`config.mk`:
```
export PLATFORM = asap7
export DESIGN_NAME = eprom_prog_ctrl
export DESIGN_NICKNAME = d
export VERILOG_FILES = /design/src/rtl/eprom_pkg.sv /design/src/rtl/eprom_pulse_timer.sv /design/src/rtl/eprom_prog_ctrl.sv
export SDC_FILE = /design/constraint.sdc
export NUM_CORES = 1
export LEC_CHECK = 0
export BUFFER_PORTS_ARGS = -buffer_cell BUFx2_ASAP7_75t_R
export CORE_ASPECT_RATIO = 0.75
export CORE_MARGIN = 2
export CORE_UTILIZATION = 49
export CORNER = TC
export CTS_CLUSTER_SIZE = 16
export DETAILED_ROUTE_END_ITERATION = 7
export HOLD_SLACK_MARGIN = 2.0
export PLACE_DENSITY = 0.71
export SYNTH_ARGS = -nofsm -noshare
export SYNTH_HDL_FRONTEND = slang
export SYNTH_SLANG_ARGS = --single-unit
```
`constraint.sdc`:
```
# times in ps, capacitances in fF
create_clock -name clk -period 490 [get_ports clk]
set_clock_uncertainty 10 [all_clocks]
set_input_delay 98 -clock clk [delete_from_list [all_inputs] [get_ports clk]]
set_output_delay 98 -clock clk [all_outputs]
set_load 0.5 [all_outputs]
```
`src/rtl/eprom_pkg.sv`:
```
// Shared encodings for the EPROM program/erase sequencer.
package eprom_pkg;

    typedef enum logic [1:0] {
        OP_READ    = 2'd0,
        OP_PROGRAM = 2'd1,
        OP_ERASE   = 2'd2,
        OP_ILLEGAL = 2'd3
    } op_e;

    typedef enum logic [2:0] {
        S_IDLE,
        S_READ,
        S_PGM_PULSE,
        S_PGM_VERIFY,
        S_ERASE_PULSE,
        S_BLANK_CHK,
        S_RESP
    } state_e;

    // Wide enough for any supported word; sliced to DATA_W at use.
    localparam logic [63:0] ERASED_WORD = '1;

endpackage

```
`src/rtl/eprom_pulse_timer.sv`:
```
// Loadable down-counter; done marks the final cycle of a pulse.
module eprom_pulse_timer #(
    parameter int CNT_W = 4
) (
    input  logic             clk,
    input  logic             rst,
    input  logic             load,
    input  logic [CNT_W-1:0] load_val,
    output logic             done
);

    logic [CNT_W-1:0] cnt;

    always_ff @(posedge clk) begin
        if (rst) begin
            cnt <= '0;
        end else if (load) begin
            cnt <= load_val;
        end else if (cnt != '0) begin
            cnt <= cnt - 1'b1;
        end
    end

    assign done = (cnt == CNT_W'(1));

endmodule

```
`src/rtl/eprom_prog_ctrl.sv`:
```
// Host command sequencer for the EPROM array: timed program/erase
// pulses followed by read-back verify or blank check.
module eprom_prog_ctrl
    import eprom_pkg::*;
#(
    parameter int ADDR_W           = 4,
    parameter int DATA_W           = 16,
    parameter int PGM_PULSE_CYCLES = 4,
    parameter int ERASE_CYCLES     = 8,
    parameter int MAX_RETRY        = 3
) (
    input  logic              clk,
    input  logic              rst,
    input  logic              cmd_valid,
    output logic              cmd_ready,
    input  logic [1:0]        cmd_op,
    input  logic [ADDR_W-1:0] cmd_addr,
    input  logic [DATA_W-1:0] cmd_wdata,
    output logic              rsp_valid,
    input  logic              rsp_ready,
    output logic [DATA_W-1:0] rsp_rdata,
    output logic              rsp_err,
    output logic              busy,
    output logic [ADDR_W-1:0] mem_addr,
    output logic              mem_we,
    output logic [DATA_W-1:0] mem_write_data,
    output logic              mem_erase,
    input  logic [DATA_W-1:0] mem_data
);

    localparam int PULSE_MAX =
        (PGM_PULSE_CYCLES > ERASE_CYCLES) ? PGM_PULSE_CYCLES : ERASE_CYCLES;
    localparam int CNT_W = $clog2(PULSE_MAX + 1);
    localparam int ATT_W = $clog2(MAX_RETRY + 1);
    localparam logic [ADDR_W-1:0] LAST_ADDR = '1;
    localparam logic [DATA_W-1:0] ONES = ERASED_WORD[DATA_W-1:0];

    state_e            state, state_n;
    logic [ATT_W-1:0]  attempts, attempts_n;
    logic [ATT_W-1:0]  attempts_inc;
    logic [ADDR_W-1:0] addr_n;
    logic [DATA_W-1:0] wdata_n;
    logic [DATA_W-1:0] rdata_n;
    logic              err_n;
    logic              accept;
    logic              tmr_load;
    logic [CNT_W-1:0]  tmr_val;
    logic              tmr_done;

    assign accept       = cmd_valid & cmd_ready;
    assign attempts_inc = attempts + 1'b1;

    eprom_pulse_timer #(
        .CNT_W(CNT_W)
    ) u_timer (
        .clk     (clk),
        .rst     (rst),
        .load    (tmr_load),
        .load_val(tmr_val),
        .done    (tmr_done)
    );

    always_comb begin
        state_n    = state;
        attempts_n = attempts;
        addr_n     = mem_addr;
        wdata_n    = mem_write_data;
        rdata_n    = rsp_rdata;
        err_n      = rsp_err;
        tmr_load   = 1'b0;
        tmr_val    = '0;
        unique case (state)
            S_IDLE: begin
                if (accept) begin
                    unique case (op_e'(cmd_op))
                        OP_READ: begin
                            state_n = S_READ;
                            addr_n  = cmd_addr;
                            wdata_n = cmd_wdata;
                        end
                        OP_PROGRAM: begin
                            state_n    = S_PGM_PULSE;
                            addr_n     = cmd_addr;
                            wdata_n    = cmd_wdata;
                            attempts_n = '0;
                            tmr_load   = 1'b1;
                            tmr_val    = CNT_W'(PGM_PULSE_CYCLES);
                        end
                        OP_ERASE: begin
                            state_n  = S_ERASE_PULSE;
                            addr_n   = cmd_addr;
                            wdata_n  = cmd_wdata;
                            tmr_load = 1'b1;
                            tmr_val  = CNT_W'(ERASE_CYCLES);
                        end
                        OP_ILLEGAL: begin
                            // Rejected without touching any EPROM pin.
                            state_n = S_RESP;
                            err_n   = 1'b1;
                            rdata_n = '0;
                        end
                    endcase
                end
            end
            S_READ: begin
                state_n = S_RESP;
                rdata_n = mem_data;
                err_n   = 1'b0;
            end
            S_PGM_PULSE: begin
                if (tmr_done) state_n = S_PGM_VERIFY;
            end
            S_PGM_VERIFY: begin
                if (mem_data == mem_write_data) begin
                    state_n = S_RESP;
                    err_n   = 1'b0;
                    rdata_n = mem_write_data;
                end else begin
                    attempts_n = attempts_inc;
                    if (attempts_inc < ATT_W'(MAX_RETRY)) begin
                        state_n  = S_PGM_PULSE;
                        tmr_load = 1'b1;
                        tmr_val  = CNT_W'(PGM_PULSE_CYCLES);
                    end else begin
                        state_n = S_RESP;
                        err_n   = 1'b1;
                        rdata_n = DATA_W'(mem_addr);
                    end
                end
            end
            S_ERASE_PULSE: begin
                if (tmr_done) begin
                    state_n = S_BLANK_CHK;
                    addr_n  = '0;
                end
            end
            S_BLANK_CHK: begin
                if (mem_data != ONES) begin
                    state_n = S_RESP;
                    err_n   = 1'b1;
                    rdata_n = DATA_W'(mem_addr);
                end else if (mem_addr == LAST_ADDR) begin
                    state_n = S_RESP;
                    err_n   = 1'b0;
                    rdata_n = ONES;
                end else begin
                    addr_n = mem_addr + 1'b1;
                end
            end
            S_RESP: begin
                if (rsp_ready) state_n = S_IDLE;
            end
            default: state_n = S_IDLE;
        endcase
    end

    // Every pin is a register decoded from the next state.
    always_ff @(posedge clk) begin
        if (rst) begin
            state          <= S_IDLE;
            attempts       <= '0;
            mem_addr       <= '0;
            mem_write_data <= '0;
            rsp_rdata      <= '0;
            rsp_err        <= 1'b0;
            cmd_ready      <= 1'b1;
            busy           <= 1'b0;
            rsp_valid      <= 1'b0;
            mem_we         <= 1'b0;
            mem_erase      <= 1'b0;
        end else begin
            state          <= state_n;
            attempts       <= attempts_n;
            mem_addr       <= addr_n;
            mem_write_data <= wdata_n;
            rsp_rdata      <= rdata_n;
            rsp_err        <= err_n;
            cmd_ready      <= (state_n == S_IDLE);
            busy           <= (state_n != S_IDLE);
            rsp_valid      <= (state_n == S_RESP);
            mem_we         <= (state_n == S_PGM_PULSE);
            mem_erase      <= (state_n == S_ERASE_PULSE);
        end
    end

endmodule

```
Word level (Yosys, flattened, before mapping)
Index checks and enable logic that the tools add are counted.

storage, ports and cells
  input bits = 42
  bits in registers = 51
  logic and storage cells = 104
  output and inout bits = 42

cells by class
  multiplexer cells = 46
  $add $sub $neg = 3
  reductions and logical operators = 15
  $lt $le $gt $ge = 1
  bitwise operators = 1
  equal/unequal tests = 26

operators by type and width
  cell                    count
  $mux W16                6
  $pmux W16 S4            1
  $mux W4                 8
  $mux W3                 10
  $pmux W3 S7             1
  $eq A16 B16 Y1          1
  $ne A16 B16 Y1 const B  1
  $pmux W4 S2             2
  $eq A3 B3 Y1 const B    5
  $ne A2 B2 Y1 const B    6
  $pmux W3 S4             1
  $pmux W4 S3             1
  $mux W1                 10
  $eq A3 B2 Y1 const B    3
  $reduce_bool A4 Y1      2
  $logic_not A3 Y1        2
  $mux W2                 3
  $ne A3 B3 Y1 const B    2
  $reduce_and A6 Y1       1
  $reduce_bool A3 Y1      2
  $reduce_and A5 Y1       1
  $add A4 B1 Y4 const B   1
  $eq A2 B2 Y1 const B    2
  $eq A4 B1 Y1 const B    1
  17 further kinds        19

Logic depth before layout (Yosys ltp)
Gate-level depths: netlist of run 1.

  depth after elaboration = 6
  gate-level depth with buffers = 9

Hierarchy
From an unflattened synthesis of run 1, not the netlist that was laid out.

unflattened totals
  cells, all modules = 364
  area, all modules = 47.370 um^2

by module, submodules not included
  module             times used  area an instance (um^2)  cells an instance
  eprom_prog_ctrl    1           44.046                   339
  eprom_pulse_timer  1           3.324                    25

Worst setup path before layout of run 1
Ideal clock, no wire load.

  path type = input-to-reg
  from = in mem_data[14]
  to = reg rsp_rdata[5]
  slack = 143.3 ps
  stages on the path = 7
  data required time = 459.4 ps
  arrival time = 316.1 ps
  cell sequence = XNOR2x2 > OR4x1 > OR2x2 > OR3x1 > BUFx6f > OA211x2 > AOI221x1

on the way
  cells in the longest elaborated chain, start to end = 3

ends and longest elaborated chain
  item                                                                line                                            text
  start, declared                                                     eprom_prog_ctrl.sv:28                           input logic [DATA_W-1:0] mem_data
  $ne A16 B16 Y1 or $eq A16 B16 Y1 (tied branches)                    eprom_prog_ctrl.sv:138, eprom_prog_ctrl.sv:114
  $ne A3 B3 Y1 (no source line), or another cell as far along         -
  $reduce_and A5 Y1 (no source line) or $pmux W16 S4 (tied branches)  -
  end signal, assigned                                                eprom_prog_ctrl.sv:176                          rsp_rdata <= rdata_n;
  end, declared                                                       eprom_prog_ctrl.sv:21                           output logic [DATA_W-1:0] rsp_rdata,

Parallel ways exist; a longest one is shown, timed or not.
A chain may end at the register's enable or synchronous reset.

Final worst setup path of run 1
  from = reg state[2]
  to = reg rsp_rdata[8]

on the way
  cells in the longest elaborated chain, start to end = 3

ends and longest elaborated chain
  item                                                         line                    text
  start, declared                                              eprom_prog_ctrl.sv:38   state_e state, state_n;
  start signal, assigned                                       eprom_prog_ctrl.sv:172  state <= state_n;
  $eq A3 B3 Y1, or another cell as far along                   eprom_prog_ctrl.sv:72   unique case (state)
  $ne A3 B3 Y1 (no source line), or another cell as far along  -
  $reduce_and A5 Y1 (no source line)                           -

Parallel ways exist; a longest one is shown, timed or not.

==> flow_metrics.py, run 1 <==
metrics = {
    "sta": {
        "tightest_slew_ps": 166,
        "grt_setup_unrepaired": "false",
        "finalCriticalPeriod_ps": 371,
        "finalMaxSlewViolations": 0,
        "finalHoldViolations": 0,
        "relSlewSlack": 0.482,
        "fin_setup_tns_ps": 0,
        "setup_viol": 0,
        "period_share": 0.757,
        "fmax_mhz": 2700,
    },
    "global_route": {
        "grt_start_max_net_pins": 27,
        "grt_pass1_vias": 3198,
        "grt_first_pass_wirelength_um": 1700,
        "track_usage": 0.0711,
        "overflow": 0,
    },
    "route": {
        "via_per_inst": 7.35,
        "dr.pass1.iters": 3,
        "drt_iter0_drc": 99,
        "wire_per_inst_um": 2.30,
        "antenna_left": 0,
        "vias": 3505,
        "drt_wl_total_um": 1100,
        "drc": 0,
    },
    "power_and_ir_drop": {
        "clkPwrFrac": 0.239,
        "pwr-share-comb": 0.303,
        "p_switching_mw": 0.104,
        "power.leakage_nw": 45.8,
        "power_frac_seq": 0.458,
        "peakVddDrop_mv": 2.56,
        "switching_share": 0.290,
        "cellPowerDensity_mw_per_mm2": 6850,
        "internal_power_mw": 0.254,
    },
    "worst_setup_path": {
        "reg2reg_slack_ps": 119,
        "slowest_delay_ps": 93,
        "worstPathCellList": "INVx4 > AND3x1 > AND4x2 > NOR2x2 > NAND2x2 > AOI221x1",
        "critPathKind": "register to register",
        "cpMaxStageDelayCell": "DFFHQNx1",
        "crit_arrival_ps": 414,
        "r2r-start": "state[2]$_SDFF_PP0_",
        "required_ps": 533,
        "cp_max_fo": 18,
        "reg2regPathDepth": 6,
        "reg2reg_to": "rsp_rdata[8]$_SDFFE_PP0P_",
        "cp-start-kind": "register",
        "endpoint_kind": "register",
    },
    "floorplan": {
        "core_sq_um": 88.8,
        "dieArea_sq_um": 185,
        "dieHeight_um": 12.3,
        "die_w_um": 15.0,
        "start_util": 0.504,
        "std_cell_rows": 30,
        "ios": 84,
    },
    "synthesis": {
        "synth_top_cell_area_share": 0.332,
        "synth_area_leaders": "DFFHQNx1 33%, AOI221x1 9.6%, OA211x2 8.3%",
        "yosysWarnings": 1,
        "synth_cells": 343,
        "ys_ff_latch": 51,
        "syn_nets": 385,
        "syn_area_sq_um": 44.8,
        "synth_comb_area_leader": "compound AO/OA/AOI/OAI gates",
        "synth-simple-area-share": 0.189,
        "synthXorXnorAreaFrac": 0.0681,
        "synth_compound_area_frac": 0.319,
        "ys_seq_area_frac": 0.332,
        "synth_cell_types": 32,
        "yosysTopAreaCell": "DFFHQNx1",
        "synth_fa_ha_area_frac": 0,
        "synth.avg_cell_area_sq_um": 0.131,
    },
    "placement": {
        "post-dp-hpwl_um": 908,
        "place_inst": 469,
        "gp_congestion": 0.622,
        "numPortBuffers": 83,
    },
    "clocking": {
        "cts_tree": "done",
        "clk_latency_ps": 59,
        "cts_made_buffers": 5,
        "postCtsResizedCells": 0,
        "cts_setup_buffers": 0,
        "clockBufferDepth": 2,
        "clkTransAtPathRegs_ps": 28,
        "holdBufCountCts": 0,
        "htreeDepth": 2,
        "cts-root-buf": "BUFx4",
        "cts_sinks": 51,
    },
    "finish": {
        "layout-drive-gt1-share": 0.441,
        "final_nets": 458,
        "finalNonFillerCells": 477,
        "antenna_cells": 0,
        "area_growth_syn_to_layout_pct": 16.6,
    },
    "worst_hold_path": {
        "min_path_cells": 1,
        "min_from": "rsp_rdata[11]$_SDFFE_PP0P_",
        "hold_path_class": "register to register",
        "hold-path-endpoint": "rsp_rdata[11]$_SDFFE_PP0P_",
    },
    "run": {
        "maxCapViolCount": 0,
    },
    "status": {
        "status": "complete, no violations",
    },
}
## area by class of cell
cell class | count | area, sq um
fillers | 481 | 36.6
multi-input cells | 219 | 25.8
flip-flops and latches | 51 | 14.9
repair buffers | 85 | 6.23
inverters | 54 | 2.42
well taps | 60 | 1.75
clock buffers | 8 | 1.18
## power by group through the flow
stage | clock (mW) | combinational [mW] | sequential [mW]
4_1_cts | 0.0864 | 0.109 | 0.164
3_3_place_gp | 0 | 0.108 | 0.169
6_report | 0.0853 | 0.109 | 0.164
5_1_grt | 0.0901 | 0.115 | 0.165
3_5_place_dp | 0 | 0.109 | 0.169
2_1_floorplan | 0 | 0.0842 | 0.164
## metal layers
layer  GRT usage  routed length, um  share of wire
M2         0.177                462           0.42
M3         0.114                443           0.40
M4        0.0369                142           0.13
M5        0.0224                 50          0.046
M6             0                  0              0
M7             0                  0              0
## state kept, by name, summed over array words and instances, names as in the netlist
| name | cells |
|---|---|
| mem_write_data | 16 |
| mem_we | 1 |
| mem_addr | 4 |
| rsp_err | 1 |
| attempts | 2 |
| rsp_rdata | 16 |
| rsp_valid | 1 |
| u_timer.cnt | 4 |
| cmd_ready | 1 |
| busy | 1 |
| mem_erase | 1 |
| state | 3 |
## metrics by stage
step / worst slack (ps) / hold slack [ps] / cell area [sq um] / util / power [mW]
after floorplan: 143 / 48.3 / 44.8 / - / 0.248
after global placement: 104 / 51.2 / 51.0 / 0.575 / 0.277
after detailed placement: 99.7 / 51.7 / 51.0 / 0.575 / 0.278
after CTS: 124 / 51.8 / 52.2 / 0.588 / 0.359
after global routing: 112 / 52.1 / 52.2 / 0.588 / 0.370
final: 119 / 51.2 / 52.2 / 0.588 / 0.358
## critical path: cells and delay by family, from the launching register on
family / cells / cell delay [ps]
AO/OA/AOI/OAI: 1 / 31
buffers and inverters: 1 / 23
flip-flops: 1 / 93
AND/OR/NAND/NOR: 4 / 199
## cells by family after synthesis
group | after synthesis
compound gates | 112
xor+xnor | 19
buf+inv | 73
flops | 51
simple gates | 88
## synth_stat cells
master and instances:
AND2x2 12, AND3x1 21, AND4x1 6, AND4x2 1, AND5x2 2, AO21x1 24, AO21x2 1, AO221x1 2
AO32x1 1, AOI211x1 2, AOI21x1 17, AOI221x1 21, BUFx2 13, BUFx3 2, BUFx6f 4, DFFHQNx1 51
INVx1 52, INVx2 1, INVx4 1, NAND2x1 11, NAND2x2 1, NOR2x1 6, NOR2x2 2, OA211x2 32
OA21x2 8, OAI21x1 3, OAI22x1 1, OR2x2 11, OR3x1 11, OR4x1 4, XNOR2x2 16, XOR2x2 3
## worst max path at each step
stage	slack, ps	startpoint	depth (start not counted)	endpoint
2_1_floorplan	143	mem_data[14]	7	rsp_rdata[5]$_SDFFE_PP0P_
3_3_place_gp	104	mem_data[14]	7	rsp_rdata[8]$_SDFFE_PP0P_
3_5_place_dp	100	mem_data[14]	7	rsp_rdata[10]$_SDFFE_PP0P_
4_1_cts	124	state[2]$_SDFF_PP0_	6	mem_addr[2]$_SDFFE_PP0P_
5_1_grt	112	state[2]$_SDFF_PP0_	6	mem_addr[2]$_SDFFE_PP0P_
6_report	119	state[2]$_SDFF_PP0_	6	rsp_rdata[8]$_SDFFE_PP0P_
## placed cells by master (no fill, tap or decap), types with 2 or more instances in the layout
master,n
DFFHQNx1,51
INVx1,52
XNOR2x2,16
BUFx3,2
AOI211x1,2
NAND2x1,11
BUFx2,83
AO221x1,2
AO21x1,24
OR2x2,11
AOI21x1,17
XOR2x2,3
NOR2x2,2
OAI21x1,3
BUFx4f,2
AND4x1,6
OA21x2,8
NOR2x1,6
AOI221x1,21
AND3x1,21
OA211x2,32
AND5x2,2
AND2x2,12
OR4x1,4
BUFx4,5
OR3x1,11
No activity file was read; power rests on OpenSTA's default activity.
==> inputs of run 2 (changes only) <==
==> constraint.sdc (replaced) <==
# times in ps, capacitances in fF
create_clock -name clk -period 390 [get_ports clk]
set_clock_uncertainty 10 [all_clocks]
set_input_delay 78 -clock clk [delete_from_list [all_inputs] [get_ports clk]]
set_output_delay 78 -clock clk [all_outputs]
set_load 0.5 [all_outputs]
==> flow_metrics.py, run 2 (same netlist as run 1, synthesis figures left out) <==
metrics = {
    "worst_hold_path": {
        "hold-path-endpoint": "mem_write_data[14]$_SDFFE_PP0P_",
        "hold_path_class": "primary input to register",
        "min_path_cells": 2,
        "min_from": "cmd_wdata[14]",
    },
    "global_route": {
        "grt_start_max_net_pins": 27,
        "grt_first_pass_wirelength_um": 1700,
        "grt_pass1_vias": 3161,
        "overflow": 0,
        "track_usage": 0.0704,
    },
    "sta": {
        "finalHoldViolations": 0,
        "finalMaxSlewViolations": 0,
        "fmax_mhz": 2890,
        "tightest_slew_ps": 161,
        "grt_setup_unrepaired": "false",
        "setup_slack_ps": 44.4,
        "holdWs_ps": 38.2,
        "setup_viol": 0,
        "relSlewSlack": 0.498,
        "period_share": 0.886,
        "finalCriticalPeriod_ps": 346,
        "fin_setup_tns_ps": 0,
    },
    "clocking": {
        "cts-root-buf": "BUFx4",
        "holdBufCountCts": 0,
        "postCtsResizedCells": 0,
        "cts_setup_buffers": 0,
        "cts_made_buffers": 5,
        "cts_tree": "done",
        "clk_latency_ps": 58,
        "htreeDepth": 2,
        "clockBufferDepth": 2,
        "cts_sinks": 51,
        "clkTransAtPathRegs_ps": 28,
    },
    "finish": {
        "layout-drive-gt1-share": 0.452,
        "final_common_cell": "BUFx2",
        "area_growth_syn_to_layout_pct": 17.7,
        "final_cell_mix": "83 x BUFx2, 52 x INVx1, 51 x DFFHQNx1, 32 x OA211x2, 24 x AO21x1",
        "top_regs": "mem_write_data x16, rsp_rdata x16",
        "final_nets": 466,
        "final_util": 0.594,
        "antenna_cells": 0,
    },
    "route": {
        "wire_per_inst_um": 2.24,
        "drt-m2-wl_um": 451,
        "via_per_inst": 7.28,
        "drt_iter0_drc": 92,
        "dr.pass1.iters": 3,
        "drt_wl_total_um": 1080,
        "drc": 0,
        "wl_m3_um": 423,
        "antenna_left": 0,
        "m4_length_um": 153,
        "vias": 3531,
    },
    "placement": {
        "pre_cts_ws_ps": 24.0,
        "numPortBuffers": 83,
        "gp_congestion": 0.630,
        "post-dp-hpwl_um": 899,
    },
    "floorplan": {
        "ios": 84,
        "std_cell_rows": 30,
        "dieArea_sq_um": 185,
        "core_sq_um": 88.8,
        "dieHeight_um": 12.3,
        "die_w_um": 15.0,
        "start_util": 0.504,
    },
    "power_and_ir_drop": {
        "finalPower_mw": 0.434,
        "cellPowerDensity_mw_per_mm2": 8240,
        "power.leakage_nw": 47.0,
        "peakVddDrop_mv": 3.97,
    },
    "worst_setup_path": {
        "reg2regPathDepth": 6,
        "cp-start-kind": "register",
        "endpoint_kind": "register",
        "reg2reg_slack_ps": 44,
        "cp_max_fo": 16,
        "r2r-start": "state[2]$_SDFF_PP0_",
        "critPathKind": "register to register",
        "reg2reg_to": "mem_write_data[9]$_SDFFE_PP0P_",
        "required_ps": 434,
        "crit_arrival_ps": 390,
    },
    "status": {
        "status": "complete, no violations",
    },
    "run": {
        "maxCapViolCount": 0,
    },
}
## run 2: cell types whose count changed in the layout (fill, tap and decap cells not counted)
| cell | change |
|---|---|
| BUFx10 | +1 |
| BUFx4f | -1 |
| BUFx24 | -1 |
| BUFx3 | +7 |
| INVx3 | +1 |
| BUFx6f | +1 |
## run 2: per-layer routing
metal,part of all wire,track usage,up-vias
M7,0,0,-
M6,0,0,0
M5,0.051,0.0235,0
M4,0.14,0.0391,48
M3,0.39,0.110,271
M2,0.42,0.176,1840
M1,-,-,1372
## run 2: through the flow
| step | cell area [sq um] | cells |
|---|---|---|
| 2_1_floorplan | 44.8 | 343 |
| 3_3_place_gp | 51.8 | 477 |
| 3_5_place_dp | 51.8 | 477 |
| 4_1_cts | 52.7 | 485 |
| 5_1_grt | 52.7 | 485 |
| 6_report | 52.7 | 485 |
## run 2: how the worst max path moves through the flow
stage	from	endpoint	depth (start not counted)
final	state[2]$_SDFF_PP0_	mem_write_data[9]$_SDFFE_PP0P_	6
after global routing	state[2]$_SDFF_PP0_	mem_write_data[12]$_SDFFE_PP0P_	6
after CTS	state[2]$_SDFF_PP0_	mem_write_data[9]$_SDFFE_PP0P_	6
after detailed placement	mem_data[0]	rsp_rdata[10]$_SDFFE_PP0P_	7
after global placement	mem_data[14]	rsp_rdata[5]$_SDFFE_PP0P_	7
after floorplan	mem_data[14]	rsp_rdata[5]$_SDFFE_PP0P_	7
## run 2: area by class of cell
| type | count | area, sq um |
|---|---|---|
| fillers | 481 | 36.1 |
| multi-input cells | 219 | 25.8 |
| flip-flops and latches | 51 | 14.9 |
| repair buffers | 93 | 6.98 |
| inverters | 54 | 2.42 |
| well taps | 60 | 1.75 |
| clock buffers | 7 | 0.831 |
| clock inverters | 1 | 0.0729 |
## run 2: worst max-delay path, cell delays in order, from the launching register on
cell and delay [ps]:
DFFHQNx1 96, AND3x1 41, AND3x1 39, BUFx3 34, NAND2x1 40, OR2x2 41, OA211x2 35
## run 2: where the power goes
group	total [mW]	internal, mW	switching (mW)	leakage [nW]
clock	0.0889	0.0398	0.0490	1.12
sequential	0.204	0.186	0.0184	11.4
combinational	0.141	0.0776	0.0636	34.5
==> inputs of run 3 (changes only) <==
--- a/config.mk
+++ b/config.mk
@@ -6,6 +6,7 @@
 export NUM_CORES = 1
 export LEC_CHECK = 0
 export BUFFER_PORTS_ARGS = -buffer_cell BUFx2_ASAP7_75t_R
+export CAP_MARGIN = 10
 export CORE_ASPECT_RATIO = 0.75
 export CORE_MARGIN = 2
 export CORE_UTILIZATION = 49
@@ -13,7 +14,7 @@
 export CTS_CLUSTER_SIZE = 16
 export DETAILED_ROUTE_END_ITERATION = 7
 export HOLD_SLACK_MARGIN = 2.0
-export PLACE_DENSITY = 0.71
+export PLACE_DENSITY = 0.78
 export SYNTH_ARGS = -nofsm -noshare
 export SYNTH_HDL_FRONTEND = slang
 export SYNTH_SLANG_ARGS = --single-unit
==> flow_metrics.py, run 3 (same netlist as run 1, synthesis figures left out) <==
metrics = {
    "status": {
        "status": "complete, no violations",
    },
    "power_and_ir_drop": {
        "internal_power_mw": 0.300,
        "cellPowerDensity_mw_per_mm2": 8290,
        "switching_share": 0.312,
        "peakVddDrop_mv": 3.66,
        "power.leakage_nw": 46.9,
        "power_frac_seq": 0.468,
        "pwr-share-comb": 0.321,
        "finalPower_mw": 0.437,
        "p_switching_mw": 0.136,
        "clkPwrFrac": 0.211,
    },
    "worst_setup_path": {
        "crit_arrival_ps": 391,
        "path_buf_inv": 1,
        "critPathTopFamily": "simple AND/OR/NAND/NOR gates",
        "slowest_delay_ps": 96,
        "cp-start-kind": "register",
        "cpMaxStageDelayCell": "DFFHQNx1",
        "cp_max_fo": 16,
        "required_ps": 438,
        "worstPathCellList": "AND3x1 > AND3x1 > BUFx3 > NAND2x1 > OR2x2 > OA211x2",
        "reg2reg_slack_ps": 47,
        "endpoint_kind": "register",
        "crit_top_cell": "AND3x1",
        "critPathKind": "register to register",
    },
    "placement": {
        "post-dp-hpwl_um": 923,
        "place_inst": 477,
        "pre_cts_ws_ps": 23.3,
        "numPortBuffers": 83,
        "gp_congestion": 0.632,
        "dpl_cell_area_sq_um": 51.7,
    },
    "route": {
        "drt_iter0_drc": 93,
        "dr.pass1.iters": 4,
        "drt_wl_total_um": 1100,
        "vias": 3530,
        "via_per_inst": 7.28,
        "drc": 0,
        "antenna_left": 0,
        "wire_per_inst_um": 2.27,
    },
    "finish": {
        "final_util": 0.593,
        "top_regs": "mem_write_data x16, rsp_rdata x16",
        "layout-drive-gt1-share": 0.452,
        "final_nets": 466,
        "area_growth_syn_to_layout_pct": 17.7,
        "final_cell_mix": "83 x BUFx2, 52 x INVx1, 51 x DFFHQNx1, 32 x OA211x2, 24 x AO21x1",
        "final_common_cell": "BUFx2",
        "finalInstanceArea_sq_um": 52.7,
        "finalNonFillerCells": 485,
        "antenna_cells": 0,
        "nFillCells": 477,
    },
    "global_route": {
        "m2_usage": 0.170,
        "grt_pass1_vias": 3221,
        "track_usage": 0.0702,
        "grt_first_pass_wirelength_um": 1690,
        "grt_start_max_net_pins": 27,
        "m4_usage": 0.0281,
        "grt_util_m3": 0.121,
        "gr-max-usage-layer": "M2",
        "overflow": 0,
    },
    "sta": {
        "fmax_mhz": 2920,
        "finalMaxSlewViolations": 0,
        "grt_setup_unrepaired": "false",
        "holdWs_ps": 34.0,
        "relSlewSlack": 0.502,
        "setup_viol": 0,
        "finalHoldViolations": 0,
        "tightest_slew_ps": 159,
        "fin_setup_tns_ps": 0,
        "setup_slack_ps": 47.1,
        "finalCriticalPeriod_ps": 343,
        "period_share": 0.879,
    },
    "floorplan": {
        "core_sq_um": 88.8,
        "dieHeight_um": 12.3,
        "ios": 84,
        "std_cell_rows": 30,
        "die_w_um": 15.0,
        "dieArea_sq_um": 185,
        "start_util": 0.504,
    },
    "clocking": {
        "htreeDepth": 2,
        "cts_tree": "done",
        "postCtsResizedCells": 0,
        "cts_setup_buffers": 0,
        "holdBufCountCts": 0,
        "clockBufferDepth": 2,
        "cts_sinks": 51,
        "cts-root-buf": "BUFx4",
        "clk_latency_ps": 61,
        "cts_made_buffers": 5,
        "clkTransAtPathRegs_ps": 33,
    },
    "worst_hold_path": {
        "hold_path_class": "primary input to register",
    },
    "run": {
        "maxCapViolCount": 0,
    },
}
==> run 3: final cells by class <==
| class | count | area (sq um) | area share |
|---|---|---|---|
| tap | 60 | 1.75 | 0.0332 |
| inverter | 54 | 2.42 | 0.0459 |
| multi-input combinational | 219 | 25.8 | 0.489 |
| sequential | 51 | 14.9 | 0.282 |
| timing repair buffer | 93 | 6.93 | 0.131 |
| clock buffer | 6 | 0.714 | 0.0136 |
| clock inverter | 2 | 0.233 | 0.00443 |
==> run 3: final timing paths <==
kind                             start                         endpoint  cells past startpoint
max                state[2]$_SDFF_PP0_  mem_write_data[10]$_SDFFE_PP0P_                      6
min                       cmd_wdata[3]   mem_write_data[3]$_SDFFE_PP0P_                      2
max reg2reg        state[2]$_SDFF_PP0_  mem_write_data[10]$_SDFFE_PP0P_                      6
min reg2reg  rsp_rdata[2]$_SDFFE_PP0P_        rsp_rdata[2]$_SDFFE_PP0P_                      1
==> run 3: power groups by stage <==
| stage | Sequential [mW] | Combinational, mW | Clock, mW |
|---|---|---|---|
| 2_1_floorplan | 0.206 | 0.106 | 0 |
| 3_3_place_gp | 0.211 | 0.139 | 0 |
| 3_5_place_dp | 0.211 | 0.141 | 0 |
| 4_1_cts | 0.204 | 0.141 | 0.0925 |
| 5_1_grt | 0.206 | 0.148 | 0.0963 |
| 6_report | 0.205 | 0.140 | 0.0923 |
==> run 3: routing by layer <==
metal,routed length [um],part of all wire
M2,441,0.40
M3,454,0.41
M4,144,0.13
M5,59,0.054
M6,0,0
M7,0,0
==> run 3: worst register-to-register path: stages, from the launching register on <==
cell	delay, ps
DFFHQNx1	96
AND3x1	44
AND3x1	39
BUFx3	34
NAND2x1	43
OR2x2	42
OA211x2	35
